File: src/rtl/pipearch_fetch_pkg.sv
// pipearch_fetch_pkg: shared FSM state type, config register indices and the CCI-P c0 channel types used by the fetch engine
package pipearch_fetch_pkg;
  typedef enum logic [1:0] {STATE_IDLE, STATE_ACTIVE, STATE_DONE} t_fetchstate;
  localparam int FETCH_REG_OFFSET = 0;
  localparam int FETCH_REG_LENGTH = 1;
  localparam int FETCH_REG_BRAMOFF = 2;
  localparam int NUM_REGS = 4;
  typedef logic [41:0] t_ccip_clAddr;
  typedef logic [15:0] t_ccip_mdata;
  typedef logic [511:0] t_ccip_clData;
  typedef enum logic [1:0] {eVC_VA = 2'b00, eVC_VL0 = 2'b01, eVC_VH0 = 2'b10, eVC_VH1 = 2'b11} t_ccip_vc;
  typedef enum logic [1:0] {eCL_LEN_1 = 2'b00, eCL_LEN_2 = 2'b01, eCL_LEN_4 = 2'b11} t_ccip_clLen;
  typedef enum logic [3:0] {eREQ_RDLINE_I = 4'h0, eREQ_RDLINE_S = 4'h1} t_ccip_c0_req;
  typedef enum logic [3:0] {eRSP_RDLINE = 4'h0, eRSP_UMSG = 4'h4} t_ccip_c0_rsp;
  typedef struct packed {
    t_ccip_vc     vc_sel;
    t_ccip_clLen  cl_len;
    t_ccip_c0_req req_type;
    t_ccip_clAddr address;
    t_ccip_mdata  mdata;
  } t_ccip_c0_ReqMemHdr;
  typedef struct packed {
    t_ccip_c0_ReqMemHdr hdr;
    logic               valid;
  } t_if_ccip_c0_Tx;
  typedef struct packed {
    t_ccip_c0_rsp resp_type;
    t_ccip_mdata  mdata;
  } t_ccip_c0_RspMemHdr;
  typedef struct packed {
    t_ccip_c0_RspMemHdr hdr;
    t_ccip_clData       data;
    logic               rspValid;
  } t_if_ccip_c0_Rx;
endpackage

File: src/rtl/fifobram_interface.sv
// fifobram_interface: one-line-per-word BRAM write port (we, waddr, wdata) shared by the fetch/writeback engines
//   bram_write: producer side (drives we/waddr/wdata)
//   bram_read : observer side
interface fifobram_interface #(parameter int ADDR_WIDTH = 10);
  logic                  we;
  logic [ADDR_WIDTH-1:0] waddr;
  logic [511:0]          wdata;
  modport bram_write(output we, waddr, wdata);
  modport bram_read(input we, waddr, wdata);
endinterface

File: src/rtl/pipearch_fetch_credit.sv
// pipearch_fetch_credit: in-flight read counter (issued - received) with an issue-permit flag
//   clk, reset (async, active-low), issue/retire (1 per event), can_issue (count below MAX_OUTSTANDING)
module pipearch_fetch_credit #(
  parameter int MAX_OUTSTANDING = 64
) (
  input  logic clk,
  input  logic reset,
  input  logic issue,
  input  logic retire,
  output logic can_issue
);
  localparam int CW = $clog2(MAX_OUTSTANDING + 1);
  logic [CW-1:0] cnt_q, cnt_d;
  // a retire with nothing in flight (stray response) must not wrap the count
  always_comb cnt_d = (retire && !issue && cnt_q == '0) ? cnt_q : cnt_q + CW'(issue) - CW'(retire);
  always_ff @(posedge clk or negedge reset) begin
    if (!reset) cnt_q <= '0;
    else cnt_q <= cnt_d;
  end
  assign can_issue = cnt_q != CW'(MAX_OUTSTANDING);
endmodule

File: src/rtl/pipearch_fetch.sv
// pipearch_fetch: streams a block of cache lines from host memory (CCI-P c0 RDLINE) into an on-chip BRAM, out-of-order safe
//   clk, reset (async, active-low), op_start -> op_done (1-cycle pulses)
//   regs[0] line offset (bit31 selects out_addr), regs[1][15:0] length, regs[2] BRAM offset
//   in_addr/out_addr base lines, mem_output BRAM write port
//   c0TxAlmFull, cp2af_sRx_c0 (responses), af2cp_sTx_c0 (requests)
//   Macro PIPEARCH_FETCH_CREDIT_EN caps in-flight reads at MAX_OUTSTANDING.
module pipearch_fetch
  import pipearch_fetch_pkg::*;
#(
  parameter int ADDR_WIDTH = 10,
  parameter int MAX_OUTSTANDING = 64
) (
  input  logic                         clk,
  input  logic                         reset,
  input  logic                         op_start,
  output logic                         op_done,
  input  logic [31:0]                  regs [NUM_REGS],
  input  t_ccip_clAddr                 in_addr,
  input  t_ccip_clAddr                 out_addr,
  fifobram_interface.bram_write        mem_output,
  input  logic                         c0TxAlmFull,
  input  t_if_ccip_c0_Rx               cp2af_sRx_c0,
  output t_if_ccip_c0_Tx               af2cp_sTx_c0
);
  t_fetchstate req_state_q, req_state_d, rsp_state_q, rsp_state_d;
  t_ccip_clAddr base_q, base_d;
  logic [15:0] len_q, len_d, req_cnt_q, req_cnt_d, rsp_cnt_q, rsp_cnt_d;
  logic [ADDR_WIDTH-1:0] off_q, off_d, waddr_q, waddr_d;
  t_ccip_clData wdata_q, wdata_d;
  logic we_q, we_d, done_q, done_d;
  t_if_ccip_c0_Tx tx_q, tx_d;
  t_ccip_c0_ReqMemHdr req_hdr;
  logic start, len_zero, can_issue, issue, rsp_ok, unused_bits;

  assign start = op_start && req_state_q == STATE_IDLE && rsp_state_q == STATE_IDLE;
  assign len_zero = regs[FETCH_REG_LENGTH][15:0] == 16'd0;
  assign issue = req_state_q == STATE_ACTIVE && !c0TxAlmFull && can_issue;
  assign rsp_ok = rsp_state_q == STATE_ACTIVE && cp2af_sRx_c0.rspValid && cp2af_sRx_c0.hdr.resp_type == eRSP_RDLINE;
  assign unused_bits = ^{regs[FETCH_REG_LENGTH][31:16], regs[FETCH_REG_BRAMOFF][31:ADDR_WIDTH], cp2af_sRx_c0.hdr.mdata[15:ADDR_WIDTH]};

`ifdef PIPEARCH_FETCH_CREDIT_EN
  pipearch_fetch_credit #(.MAX_OUTSTANDING(MAX_OUTSTANDING)) u_credit (
    .clk(clk),
    .reset(reset),
    .issue(issue),
    .retire(rsp_ok),
    .can_issue(can_issue)
  );
`else
  logic [31:0] unused_max;
  assign unused_max = 32'(MAX_OUTSTANDING);
  assign can_issue = 1'b1;
`endif

  always_ff @(posedge clk or negedge reset) begin
    if (!reset) begin
      req_state_q <= STATE_IDLE;
      rsp_state_q <= STATE_IDLE;
      base_q <= '0;
      len_q <= '0;
      off_q <= '0;
      req_cnt_q <= '0;
      rsp_cnt_q <= '0;
      tx_q <= '0;
      we_q <= 1'b0;
      waddr_q <= '0;
      wdata_q <= '0;
      done_q <= 1'b0;
    end else begin
      req_state_q <= req_state_d;
      rsp_state_q <= rsp_state_d;
      base_q <= base_d;
      len_q <= len_d;
      off_q <= off_d;
      req_cnt_q <= req_cnt_d;
      rsp_cnt_q <= rsp_cnt_d;
      tx_q <= tx_d;
      we_q <= we_d;
      waddr_q <= waddr_d;
      wdata_q <= wdata_d;
      done_q <= done_d;
    end
  end

  // both FSMs leave IDLE on the same start; a zero-length op skips straight to DONE
  always_comb begin
    req_state_d = req_state_q;
    rsp_state_d = rsp_state_q;
    case (req_state_q)
      STATE_IDLE:   req_state_d = start ? (len_zero ? STATE_DONE : STATE_ACTIVE) : STATE_IDLE;
      STATE_ACTIVE: req_state_d = (issue && req_cnt_q == len_q - 16'd1) ? STATE_DONE : STATE_ACTIVE;
      default:      req_state_d = STATE_IDLE;
    endcase
    case (rsp_state_q)
      STATE_IDLE:   rsp_state_d = start ? (len_zero ? STATE_DONE : STATE_ACTIVE) : STATE_IDLE;
      STATE_ACTIVE: rsp_state_d = (rsp_ok && rsp_cnt_q == len_q - 16'd1) ? STATE_DONE : STATE_ACTIVE;
      default:      rsp_state_d = STATE_IDLE;
    endcase
  end

  always_comb begin
    base_d = start ? (regs[FETCH_REG_OFFSET][31] ? out_addr : in_addr) + t_ccip_clAddr'(regs[FETCH_REG_OFFSET]) : base_q;
    len_d = start ? regs[FETCH_REG_LENGTH][15:0] : len_q;
    off_d = start ? regs[FETCH_REG_BRAMOFF][ADDR_WIDTH-1:0] : off_q;
    req_cnt_d = start ? '0 : req_cnt_q + 16'(issue);
    rsp_cnt_d = start ? '0 : rsp_cnt_q + 16'(rsp_ok);
  end

  always_comb begin
    req_hdr = '0;
    req_hdr.vc_sel = eVC_VA;
    req_hdr.cl_len = eCL_LEN_1;
    req_hdr.req_type = eREQ_RDLINE_I;
    req_hdr.address = base_q + t_ccip_clAddr'(req_cnt_q);
    req_hdr.mdata = req_cnt_q;
  end

  // placement is purely by the returned mdata, so arrival order does not matter
  always_comb begin
    tx_d.valid = issue;
    tx_d.hdr = req_hdr;
    we_d = rsp_ok;
    waddr_d = off_q + cp2af_sRx_c0.hdr.mdata[ADDR_WIDTH-1:0];
    wdata_d = cp2af_sRx_c0.data;
    done_d = rsp_state_q == STATE_DONE;
  end

  assign af2cp_sTx_c0 = tx_q;
  assign op_done = done_q;
  assign mem_output.we = we_q;
  assign mem_output.waddr = waddr_q;
  assign mem_output.wdata = wdata_q;
endmodule

File: src/flat_wrapper.sv
// flat-port wrapper written by rule: the top's interface ports become plain ports
module pipearch_fetch_flat import pipearch_fetch_pkg::*;
#(
  parameter int ADDR_WIDTH = 10,
  parameter int MAX_OUTSTANDING = 64
)
  (clk, reset, op_start, op_done, regs, in_addr, out_addr, c0TxAlmFull, cp2af_sRx_c0, af2cp_sTx_c0, mem_output_we, mem_output_waddr, mem_output_wdata);
  fifobram_interface #(.ADDR_WIDTH(ADDR_WIDTH)) mem_output_i ();
  input  logic clk;
  input  logic reset;
  input  logic op_start;
  output logic op_done;
  input  logic [31:0] regs[NUM_REGS];
  input  t_ccip_clAddr in_addr;
  input  t_ccip_clAddr out_addr;
  input  logic c0TxAlmFull;
  input  t_if_ccip_c0_Rx cp2af_sRx_c0;
  output t_if_ccip_c0_Tx af2cp_sTx_c0;
  output wire logic [$bits(mem_output_i.we)-1:0] mem_output_we;
  output wire logic [$bits(mem_output_i.waddr)-1:0] mem_output_waddr;
  output wire logic [$bits(mem_output_i.wdata)-1:0] mem_output_wdata;
  assign mem_output_we = mem_output_i.we;
  assign mem_output_waddr = mem_output_i.waddr;
  assign mem_output_wdata = mem_output_i.wdata;
  pipearch_fetch #(.ADDR_WIDTH(ADDR_WIDTH), .MAX_OUTSTANDING(MAX_OUTSTANDING)) u_core (.clk(clk), .reset(reset), .op_start(op_start), .op_done(op_done), .regs(regs), .in_addr(in_addr), .out_addr(out_addr), .mem_output(mem_output_i), .c0TxAlmFull(c0TxAlmFull), .cp2af_sRx_c0(cp2af_sRx_c0), .af2cp_sTx_c0(af2cp_sTx_c0));
endmodule
File: config.mk
export PLATFORM = ihp-sg13g2
export DESIGN_NAME = pipearch_fetch_flat
export DESIGN_NICKNAME = d
export VERILOG_FILES = /design/src/rtl/pipearch_fetch_pkg.sv /design/src/rtl/fifobram_interface.sv /design/src/rtl/pipearch_fetch_credit.sv /design/src/rtl/pipearch_fetch.sv /design/src/flat_wrapper.sv
export SDC_FILE = /design/constraint.sdc
export NUM_CORES = 1
export LEC_CHECK = 0
export ABC_AREA = 1
export BUFFER_PORTS_ARGS = -buffer_cell sg13g2_buf_2
export CAP_MARGIN = 0
export CORE_AREA = 20 20 439 442
export DETAILED_ROUTE_END_ITERATION = 10
export DIE_AREA = 0 0 459 462
export PLACE_DENSITY = 0.47
export RECOVER_POWER = 100
export SKIP_LAST_GASP = 1
export SLEW_MARGIN = 20
export SYNTH_ARGS = -nofsm -noshare
export SYNTH_HDL_FRONTEND = slang
export SYNTH_SLANG_ARGS = --single-unit
File: constraint.sdc
create_clock -name clk -period 2.83 [get_ports clk]
set_input_delay 0.283 -clock clk [delete_from_list [all_inputs] [get_ports clk]]
set_output_delay 0.283 -clock clk [all_outputs]
set_load 0.01 [all_outputs]
---- After elaboration in Yosys (flattened, before gate mapping) ----
Cells that the tools add are included.
word-level totals
  register bits after elaboration ......... 687
  input bits .............................. 749
  output and inout port bits .............. 591
  word-level logic and storage cells ...... 46
operators by class
  $add $sub $neg .......................... 6
  equality and inequality tests ........... 5
  multiplexer cells ....................... 9
  reduce and logical (&&, ||, !) cells .... 12
operators by type and width
  operator                                                               number
  42-bit by 16-bit adder with 42-bit output                              1
  42-bit by 32-bit adder with 42-bit output                              1
  42-bit 2-to-1 mux                                                      1
  16-bit by 1-bit adder with 16-bit output                               2
  16-bit == test                                                         2
  16-bit 2-to-1 mux                                                      2
  16-bit zero test                                                       1
  16-bit by 1-bit subtractor with 16-bit output (second input constant)  1
  10-bit adder                                                           1
  2-bit 2-to-1 mux                                                       4
  2-bit one-hot mux with 2 select lines                                  2
  1-bit logical AND                                                      7
  2-bit by 1-bit == test with 1-bit output (second input constant)       2
  2-bit zero test                                                        2
  4-bit zero test                                                        1
  2-bit == test (second input constant)                                  1
  1-bit zero test                                                        1

---- Longest topological paths before layout ----
Gate-level depths: netlist (run 1).
  depth after elaboration ................. 6
  depth in mapped cells ................... 33
  depth with buffers taken out ............ 32

---- Least setup slack after synthesis (run 1) ----
No wires, ideal clock.
  path type ............................... input to register
  start point ............................. input port regs[127] in the netlist's numbering
  end point ............................... register u_core.base_q[40]
  library setup time ...................... 0.117 ns
  data arrival time ....................... 2.096 ns
  required time ........................... 2.713 ns
  setup slack ............................. 0.616 ns
  stages on the path ...................... 29
  path buffers ............................ 1
  cells stage by stage .................... buf_16 -> o21ai_1 -> xor2_1 -> nand2_2 -> nand2_2 -> nand2_2 -> nand2_2 -> nand2_2 -> nand2_2 -> nand3_1 -> nand2_2 -> nand2_2 -> nand3_1 -> nand2_2 -> o21ai_1 -> nand2_2 -> nand2_2 -> nand2_2 -> nand2_2 -> nand2_2 -> nand2_2 -> nand2_2 -> nand2_2 -> nand2_2 -> nor2_2 -> nand2b_2 -> nand2_2 -> nand2_2 -> nand2_2
between the ends
  cells in the longest elaborated chain, start to end .. 2
RTL lines
  element                                        RTL line               source
  start, declared                                flat_wrapper.sv:13     input logic [31:0] regs[NUM_REGS];
  42-bit 2-to-1 mux                              pipearch_fetch.sv:102  base_d = start ? (regs[FETCH_REG_OFFSET][31] ? out_addr : in_addr) + t_ccip_clAddr'(regs[FETCH_REG_OFFSET]) : ...
  42-bit by 32-bit adder with 42-bit output (*)  pipearch_fetch.sv:102
  end signal, assigned                           pipearch_fetch.sv:72   base_q <= base_d;
  end, declared                                  pipearch_fetch.sv:26   t_ccip_clAddr base_q, base_d;
Every way passes the cells marked *; elsewhere a longest branch is shown, timed or not.
A chain may end at the register's enable or synchronous reset.

==> impl_metrics.toml, run 1 <==
[floorplan]
tap_cells = 0
core_sq_mm = 0.174
initial_core_util = 0.250
num_rows = 110
die-area_sq_mm = 0.212
chipHeight_microns = 462
ioPinCount = 1340
die_w_microns = 459

[grt]
grt_max_degree = 17
metal3_usage = 0.157
grt_usage = 0.103
grtUsagemetal2 = 0.253
grt_pass1_vias = 21600
busiest_layer = "Metal2"
grt_pass1_wl_mm = 227
grt_remaining_overflow = 0
antenna_found_initial = 11
gr-usage-metal4 = 0.00898

[setup_path]
worstPathArrival_ns = 2.79
path_max_fanout = 4
rr_worst_depth = 23
worstSetupEndpointType = "register"
reg2reg_slack_ns = 0.26
worstReg2RegStart = "u_core.base_q[1]$_DFFE_PN0P_"
cp-start-kind = "register"
timing.rr.end = "u_core.af2cp_sTx_c0[58]$_DFF_PN0_"
cp_data_required_time_ns = 3.05
critical_path_class = "reg2reg"
cp-startpoint = "u_core.base_q[1]$_DFFE_PN0P_"

[drt]
wl_per_cell_microns = 46.8
vias_per_cell = 5.50
first_pass_iters = 5
vias = 20600
ant_nets = 0
drc_errors = 0
totalWireLength_mm = 175
drt_first_iter_violations = 1260

[clock_tree]
clock_latency_ns = 0.35
cts.reportedPaths.clkPinSlew_ns = 0.03
numClockSinks = 687
htreeDepth = 4
cts_buffers = 103
root_buffer = "buf_16"
clk_path_buf_depth = 3
cts_tree = "done"

[sta]
setup_viol = 0
final.period_utilization = 0.909
min_period_ns = 2.57
setup_tns_ns = 0
max_slew_margin = 0.806
worst_pin_slew_ns = 0.487
fmax_mhz = 389
drv_fanout = 1
hold_violations = 0
clock-skew-final_ns = 0.0152
report.final.slew_viol_count = 0
whs_ns = 0.0801

[logic_synthesis]
synthCells = 1729
synthDistinctLibCells = 36
netlist_top_cells_area = "dfrbpq_1 77%, nand2_1 3.3%, xnor2_1 2.6%, nor2_1 2.4%, mux2_1 2.1%"
syn_area_sq_mm = 0.0434
synth_top_area_frac = 0.775
syn-mean-instance-area_sq_um = 25.1
synth.most_common_cell = "dfrbpq_1"
ys_ff_latch = 687
synth_common_cells = "687 x dfrbpq_1, 199 x nand2_1, 142 x nor2_1"
ys_seq_area_frac = 0.775
synth_top_cell_by_area = "dfrbpq_1"
yosysWarnings = 1
dominantRegCellSynth = "dfrbpq_1"

[layout]
layout-drive-gt1-share = 0.201
areaGrowthSynthToFinish_pct = 56.4
post_layout_nonfiller_instances = 3740
nets = 4480
num_antenna_cells = 0

[placement]
io_buffers = 1255
place_hpwl_mm = 144
gp_congestion = 0.605
dp_cells = 3110

[run_status]
violations = "fanout limit"
status = "finished with violations"

[hold_path]
whs_path_depth = 1
min-delay-start = "cp2af_sRx_c0[354]"
hp-class = "in2reg"
min_to = "u_core.mem_output.wdata[353]$_DFF_PN0_"

[power]
power.leakage_nw = 7190
cellPowerDensity_mw_per_mm2 = 352
p_total_mw = 23.9
irDropWorstVdd_v = 0.00609

[flow_run]
maxCapViolations = 0
==> critical path: stages (launching register included) <==
cell and delay [ns]:
dfrbpq_1 0.20, xnor2_1 0.14, nor2_2 0.07, a21oi_2 0.05
a21oi_2 0.09, o21ai_1 0.11, o21ai_1 0.17, nand2_2 0.07
nand2_2 0.06, nand2_1 0.07, nand2_2 0.05, nand3_1 0.09
nand2_2 0.06, nand2_1 0.06, nand2_2 0.05, nand2_2 0.05
nand2_2 0.04, nand3_1 0.07, buf_4 0.10, nand2_2 0.06
nand4_1 0.20, nor3_2 0.20, nand4_1 0.25, xnor2_1 0.14
==> per-stage QoR <==
step | setup slack, ns | instance area (sq um) | utilization
finish | 0.258 | 67900 | 0.390
global route | -0.0200 | 67900 | 0.390
CTS | 0.123 | 69100 | 0.397
detailed placement | 0.0526 | 55700 | 0.320
global placement | 0.0563 | 55700 | 0.320
floorplan | 0.616 | 43500 | -
==> state kept, by name (all words and copies together) (netlist names) <==
| name | cells |
|---|---|
| u_core.mem_output.waddr | 10 |
| u_core.op_done | 1 |
| u_core.mem_output.wdata | 512 |
| u_core.len_q | 16 |
| u_core.req_state_q | 2 |
| u_core.req_cnt_q | 16 |
| u_core.rsp_cnt_q | 16 |
| u_core.off_q | 10 |
| u_core.af2cp_sTx_c0 | 59 |
| u_core.mem_output.we | 1 |
| u_core.rsp_state_q | 2 |
| u_core.base_q | 42 |
==> placed cells by master (no fill, tap or decap), types with 2 or more instances in the layout <==
cell type,Yosys,routed
xor2_1,51,51
a21oi_1,61,61
buf_16,1,113
nor2_1,142,145
nor3_1,41,41
nor4_1,10,10
or2_1,12,12
mux2_1,51,51
nor2_2,12,9
and3_1,4,4
inv_1,126,128
a21oi_2,3,3
tielo,1,8
dfrbpq_1,687,687
xnor2_1,77,77
o21ai_1,38,38
nand4_1,15,15
inv_2,9,8
and2_1,12,12
a22oi_1,3,3
buf_1,26,838
nor2b_1,18,18
nand2b_1,37,37
nor3_2,5,5
a21o_1,3,3
dlygate4sd3_1,0,510
nand2_2,37,35
nand3_1,35,35
buf_2,3,573
a221oi_1,2,2
nand3b_1,2,2
nand2_1,199,201
==> layer usage <==
| metal | vias to the layer above | wire length [microns] |
|---|---|---|
| Metal3 | 379 | 75500 |
| Metal1 | 10100 | - |
| Metal4 | 27 | 5940 |
| Metal2 | 10100 | 93500 |
| Metal5 | - | 247 |
==> how the worst max path moves through the flow <==
stage,slack [ns],cells past startpoint,endpoint
after floorplan,0.62,29,u_core.base_q[40]$_DFFE_PN0P_
after global routing,-0.02,25,u_core.af2cp_sTx_c0[54]$_DFF_PN0_
after CTS,0.12,22,u_core.af2cp_sTx_c0[58]$_DFF_PN0_
after detailed placement,0.05,19,u_core.base_q[41]$_DFFE_PN0P_
final,0.26,23,u_core.af2cp_sTx_c0[58]$_DFF_PN0_
after global placement,0.06,18,u_core.base_q[41]$_DFFE_PN0P_
==> cells by family after synthesis <==
kind of cell	share of synthesized area
flip-flops	0.775
AND/OR/NAND/NOR	0.112
buffers and inverters	0.0249
XOR/XNOR	0.0428
AO/OA/AOI/OAI	0.0240
multiplexers	0.0213
other	0.000167
==> final cells by class <==
| cell class | instances | area [sq um] |
|---|---|---|
| Clock buffer | 113 | 5130 |
| Clock inverter | 1 | 5.44 |
| Fill cell | 10600 | 106000 |
| Inverter | 136 | 767 |
| Multi-Input combinational cell | 872 | 8680 |
| Sequential cell | 687 | 33700 |
| Tie cell | 8 | 58.1 |
| Timing Repair Buffer | 1923 | 19600 |
==> power breakdown <==
group          internal (mW)  switching [mW]
Clock                   5.79            3.06
Sequential              13.2          0.0946
Combinational          0.862           0.859
==> timing repair <==
| action | 4_1_cts | 5_1_grt |
|---|---|---|
| setup buffers | 0 | 6 |
| endpoints found under the setup margin | 0 | 8 |
| hold buffers | 508 | 2 |
| endpoints found under the hold margin | 508 | 2 |
| gates resized for setup | 0 | 2 |
Power figures use the tool's default switching activity.
==> inputs of run 2 (changes only) <==
MAX_ROUTING_LAYER = Metal4   (was not set)
==> impl_metrics.toml, run 2 (same netlist as run 1, synthesis figures left out) <==
[run_status]
status = "finished with violations"
violations = "fanout limit"

[layout]
areaGrowthSynthToFinish_pct = 59.0
layout-drive-gt1-share = 0.360
largest_reg_flops = 512
design_area_sq_mm = 0.0691
post_layout_nonfiller_instances = 3749
fillCellCount = 10400
nets = 4480
layout_common_cells = "1,161 x buf_2, 687 x dfrbpq_1, 510 x dlygate4sd3_1"
final_common_cell = "buf_2"
seq_area_sq_mm = 0.0337
multi_input_area_sq_mm = 0.00870

[clock_tree]
cts_tree = "done"
cts_buffers = 103
root_buffer = "buf_16"
clock_latency_ns = 0.35
clk_path_buf_depth = 3
htreeDepth = 4
cts.reportedPaths.clkPinSlew_ns = 0.03
numClockSinks = 687

[setup_path]
reg2reg_slack_ns = 0.23
cp-start-kind = "register"
path_max_fanout = 5
critical_path_class = "reg2reg"
rr_worst_depth = 23
worstSetupEndpointType = "register"
cp_data_required_time_ns = 3.05
worstPathArrival_ns = 2.82

[grt]
grt_max_degree = 17
grtUsagemetal2 = 0.254
grt_pass1_wl_mm = 230
antenna_found_initial = 11
grt_remaining_overflow = 0
busiest_layer = "Metal2"
grt_usage = 0.142
gr-usage-metal4 = 0.00822
metal3_usage = 0.159
grt_pass1_vias = 21800

[sta]
max_slew_margin = 0.808
setup_viol = 0
grt_setup_unrepaired = "yes"
min_period_ns = 2.60
drv_fanout = 1
clock-skew-final_ns = 0.0157
hold_violations = 0
worst_pin_slew_ns = 0.480
fmax_mhz = 385
report.final.slew_viol_count = 0
final.period_utilization = 0.918
whs_ns = 0.0821
worst_slack_ns = 0.232

[placement]
gp_congestion = 0.763
dpl_cell_area_sq_mm = 0.0557
dp_cells = 3110
post-place-ws_ns = 0.0526
place_hpwl_mm = 144
io_buffers = 1255

[drt]
vias_per_cell = 5.55
drt_first_iter_violations = 1243
vias = 20800
first_pass_iters = 5
ant_nets = 0
wl_per_cell_microns = 47.2
drc_errors = 0
totalWireLength_mm = 177

[power]
cellPowerDensity_mw_per_mm2 = 348
irDropWorstVdd_v = 0.00572
p_total_mw = 24.0
power.leakage_nw = 7200

[hold_path]
whs_path_depth = 1
hp-class = "in2reg"

[floorplan]
die_w_microns = 459
ioPinCount = 1340
initial_core_util = 0.250
num_rows = 110
tap_cells = 0
die-area_sq_mm = 0.212
chipHeight_microns = 462
core_sq_mm = 0.174

[flow_run]
maxCapViolations = 0
## run 2: changes by cell type in the layout (fill, tap and decap cells not counted), sizes merged
cell / before / now
antennanp: 0 / 9
## run 2: final timing paths
path / start / to
worst max-delay path: u_core.base_q[1]$_DFFE_PN0P_ / u_core.af2cp_sTx_c0[58]$_DFF_PN0_
worst min-delay path: cp2af_sRx_c0[354] / u_core.mem_output.wdata[353]$_DFF_PN0_
worst max register to register: u_core.base_q[1]$_DFFE_PN0P_ / u_core.af2cp_sTx_c0[58]$_DFF_PN0_
worst min register to register: u_core.req_cnt_q[12]$_DFF_PN0_ / u_core.af2cp_sTx_c0[13]$_DFF_PN0_
max in group asynchronous: reset / u_core.af2cp_sTx_c0[41]$_DFF_PN0_
min in group asynchronous: reset / u_core.mem_output.wdata[391]$_DFF_PN0_
## run 2: final cells by class
| type | count | area share |
|---|---|---|
| inverter | 136 | 0.0111 |
| antenna | 9 | 0.000709 |
| multi-input combinational | 872 | 0.126 |
| clock inverter | 1 | 0.0000788 |
| timing repair buffer | 1923 | 0.300 |
| clock buffer | 113 | 0.0742 |
| tie | 8 | 0.000841 |
| sequential | 687 | 0.487 |
## run 2: critical path: stages (launching register included)
cell	delay, ns
dfrbpq_1	0.20
xnor2_1	0.13
nor2_2	0.07
a21oi_2	0.05
a21oi_2	0.09
o21ai_1	0.11
o21ai_1	0.17
nand2_2	0.07
nand2_2	0.06
nand2_1	0.07
nand2_2	0.05
nand3_1	0.09
nand2_2	0.06
nand2_1	0.06
nand2_2	0.06
nand2_2	0.05
nand2_2	0.04
nand3_1	0.07
buf_4	0.10
nand2_2	0.06
nand4_1	0.21
nor3_2	0.22
nand4_1	0.25
xnor2_1	0.14
## run 2: power breakdown
| part | internal [mW] | switching (mW) |
|---|---|---|
| registers | 13.2 | 0.104 |
| clock network | 5.79 | 3.07 |
| logic | 0.938 | 0.869 |
| total | 20.0 | 4.04 |
## run 2: through the flow
stage / util / setup TNS [ns]
2_1_floorplan: - / 0
3_3_place_gp: 0.320 / 0
3_5_place_dp: 0.320 / 0
4_1_cts: 0.397 / 0
5_1_grt: 0.397 / -0.0814
6_report: 0.397 / 0
## run 2: what timing repair did
item	4_1_cts	5_1_grt
setup buffers	0	6
hold endpoints to repair	508	2
hold buffers	508	2
gates resized for setup	0	2
setup endpoints to repair	0	8
## run 2: metal layers
| layer | vias up | wire, microns |
|---|---|---|
| Metal5 | - | 0 |
| Metal4 | 0 | 6570 |
| Metal3 | 453 | 77000 |
| Metal2 | 10200 | 93500 |
| Metal1 | 10100 | - |
==> inputs of run 3 (changes only) <==
CORE_AREA = 18 18 437 440   (was 20 20 439 442)
DIE_AREA = 0 0 455 458   (was 0 0 459 462)
==> impl_metrics.toml, run 3 (same netlist as run 1, synthesis figures left out) <==
[run_status]
status = "finished with violations"
violations = "fanout limit"

[sta]
fmax_mhz = 391
setup_tns_ns = 0
worst_pin_slew_ns = 0.496
drv_fanout = 1
setup_viol = 0
grt_setup_unrepaired = "no"
worst_slack_ns = 0.270
min_period_ns = 2.56
clock-skew-final_ns = 0.00961
report.final.slew_viol_count = 0
final.period_utilization = 0.905
hold_violations = 0
max_slew_margin = 0.802

[clock_tree]
root_buffer = "buf_16"
cts_tree = "done"
cts_buffers = 103
clk_path_buf_depth = 3
cts.reportedPaths.clkPinSlew_ns = 0.02
numClockSinks = 687
htreeDepth = 4
clock_latency_ns = 0.35

[power]
power_switching_mw = 4.01
irDropWorstVdd_v = 0.00611
p_seq_frac = 0.558
combPwrFrac = 0.072
clock_power_share = 0.370
cellPowerDensity_mw_per_mm2 = 351
p_total_mw = 23.9
power.leakage_nw = 7290
intPower_mw = 19.9
swShare = 0.168

[floorplan]
ioPinCount = 1340
die-area_sq_mm = 0.208
num_rows = 111
core_sq_mm = 0.176
die_w_microns = 455
initial_core_util = 0.247
chipHeight_microns = 458
tap_cells = 0

[placement]
gp_congestion = 0.897
post-place-ws_ns = 0.0437
io_buffers = 1255
place_hpwl_mm = 140

[setup_path]
critPathSlowestCell = "nand4_1"
worstReg2RegStart = "u_core.base_q[1]$_DFFE_PN0P_"
worst-path-buf-inv = 0
rr_worst_depth = 22
worstPathArrival_ns = 2.78
cp_data_required_time_ns = 3.05
timing.rr.end = "u_core.af2cp_sTx_c0[58]$_DFF_PN0_"
reg2reg_slack_ns = 0.27
path_common_cell = "nand2_2"
worstSetupEndpointType = "register"
cpPeakStageDelay_ns = 0.23
cp_top_family = "simple AND/OR/NAND/NOR gates"
path_max_fanout = 5
critical_path_class = "reg2reg"
cp_cell_sequence = "xnor2_1 -> nor2_2 -> a21oi_2 -> a21oi_2 -> o21ai_1 -> o21ai_1 -> nand2_2 -> nand2_2 -> nand2_1 -> nand2_2 -> nand3_1 -> nand2_2 -> nand2_1 -> nand2_2 -> nand2_2 -> nand2_2 -> nand3_1 -> nand2_2 -> nand4_1 -> nor3_2 -> nand4_1 -> xnor2_1"
cp-start-kind = "register"

[drt]
totalWireLength_mm = 174
wl_per_cell_microns = 46.1
drt_first_iter_violations = 1285
first_pass_iters = 4
drc_errors = 0
vias = 20700
vias_per_cell = 5.50
ant_nets = 0

[layout]
nets = 4499
final_common_cell = "buf_1"
layout-drive-gt1-share = 0.196
largest_reg_flops = 512
fin_util = 0.388
fillCellCount = 10700
layout_common_cells = "854 x buf_1, 686 x dfrbpq_1, 575 x buf_2"
areaGrowthSynthToFinish_pct = 56.8

[hold_path]
min_to = "u_core.mem_output.waddr[0]$_DFF_PN0_"
hp-class = "in2reg"
min-delay-start = "cp2af_sRx_c0[513]"
whs_path_depth = 2

[grt]
antenna_found_initial = 11
grt_usage = 0.144
grt_pass1_vias = 22000
grt_pass1_wl_mm = 231
grt_remaining_overflow = 0
grt_max_degree = 17

[flow_run]
maxCapViolations = 0
[run 3: cell types whose count changed in the layout (fill, tap and decap cells not counted), sizes merged]
cell         delta
antennanp       +2
buf            +17
dlygate4sd3     +2
[run 3: cell type report]
cell class / instances / area, sq um / share of cell area
Clock inverter: 1 / 5.44 / 0.0000799
Multi-Input combinational cell: 872 / 8640 / 0.127
Inverter: 136 / 758 / 0.0111
Clock buffer: 113 / 5130 / 0.0753
Tie cell: 8 / 58.1 / 0.000853
Sequential cell: 687 / 33700 / 0.494
Timing Repair Buffer: 1942 / 19800 / 0.291
Antenna cell: 11 / 59.9 / 0.000879
[run 3: how the worst max path moves through the flow]
stage / endpoint / from / cells past startpoint
2_1_floorplan: u_core.base_q[40]$_DFFE_PN0P_ / regs[127] / 29
3_3_place_gp: u_core.base_q[40]$_DFFE_PN0P_ / regs[127] / 20
3_5_place_dp: u_core.base_q[40]$_DFFE_PN0P_ / regs[127] / 20
4_1_cts: u_core.af2cp_sTx_c0[57]$_DFF_PN0_ / u_core.req_cnt_q[1]$_DFF_PN0_ / 22
5_1_grt: u_core.af2cp_sTx_c0[58]$_DFF_PN0_ / u_core.base_q[1]$_DFFE_PN0P_ / 22
6_report: u_core.af2cp_sTx_c0[58]$_DFF_PN0_ / u_core.base_q[1]$_DFFE_PN0P_ / 22
[run 3: power groups by stage]
stage	Combinational (mW)	Clock (mW)	Sequential (mW)
floorplan	0.265	0	13.5
global placement	1.32	0	13.4
detailed placement	1.31	0	13.4
CTS	1.80	8.84	13.3
global route	1.84	9.25	13.4
finish	1.72	8.85	13.3
[run 3: per-stage QoR]
step	hold WS, ns	instance area [sq um]	instances
5_1_grt	0.0228	68100	3770
3_3_place_gp	0.245	55900	3127
2_1_floorplan	0.195	43500	1736
6_report	0.0973	68100	3770
4_1_cts	0.0309	69400	3753
3_5_place_dp	0.237	55900	3127
[run 3: metal layers]
| metal | track usage | share of wire | up-vias | wire length (microns) |
|---|---|---|---|---|
| Metal3 | 0.166 | 0.44 | 454 | 76400 |
| Metal4 | 0.00839 | 0.042 | 0 | 7360 |
| Metal2 | 0.253 | 0.52 | 10100 | 89900 |
| Metal5 | - | 0 | - | 0 |
| Metal1 | - | - | 10200 | - |
[run 3: repair_timing]
item | in CTS | in global routing
endpoints found under the hold margin | 512 | 0
setup endpoints to repair | 0 | 7
hold buffers | 512 | 0
setup buffers | 0 | 6
resized for setup | 0 | 2
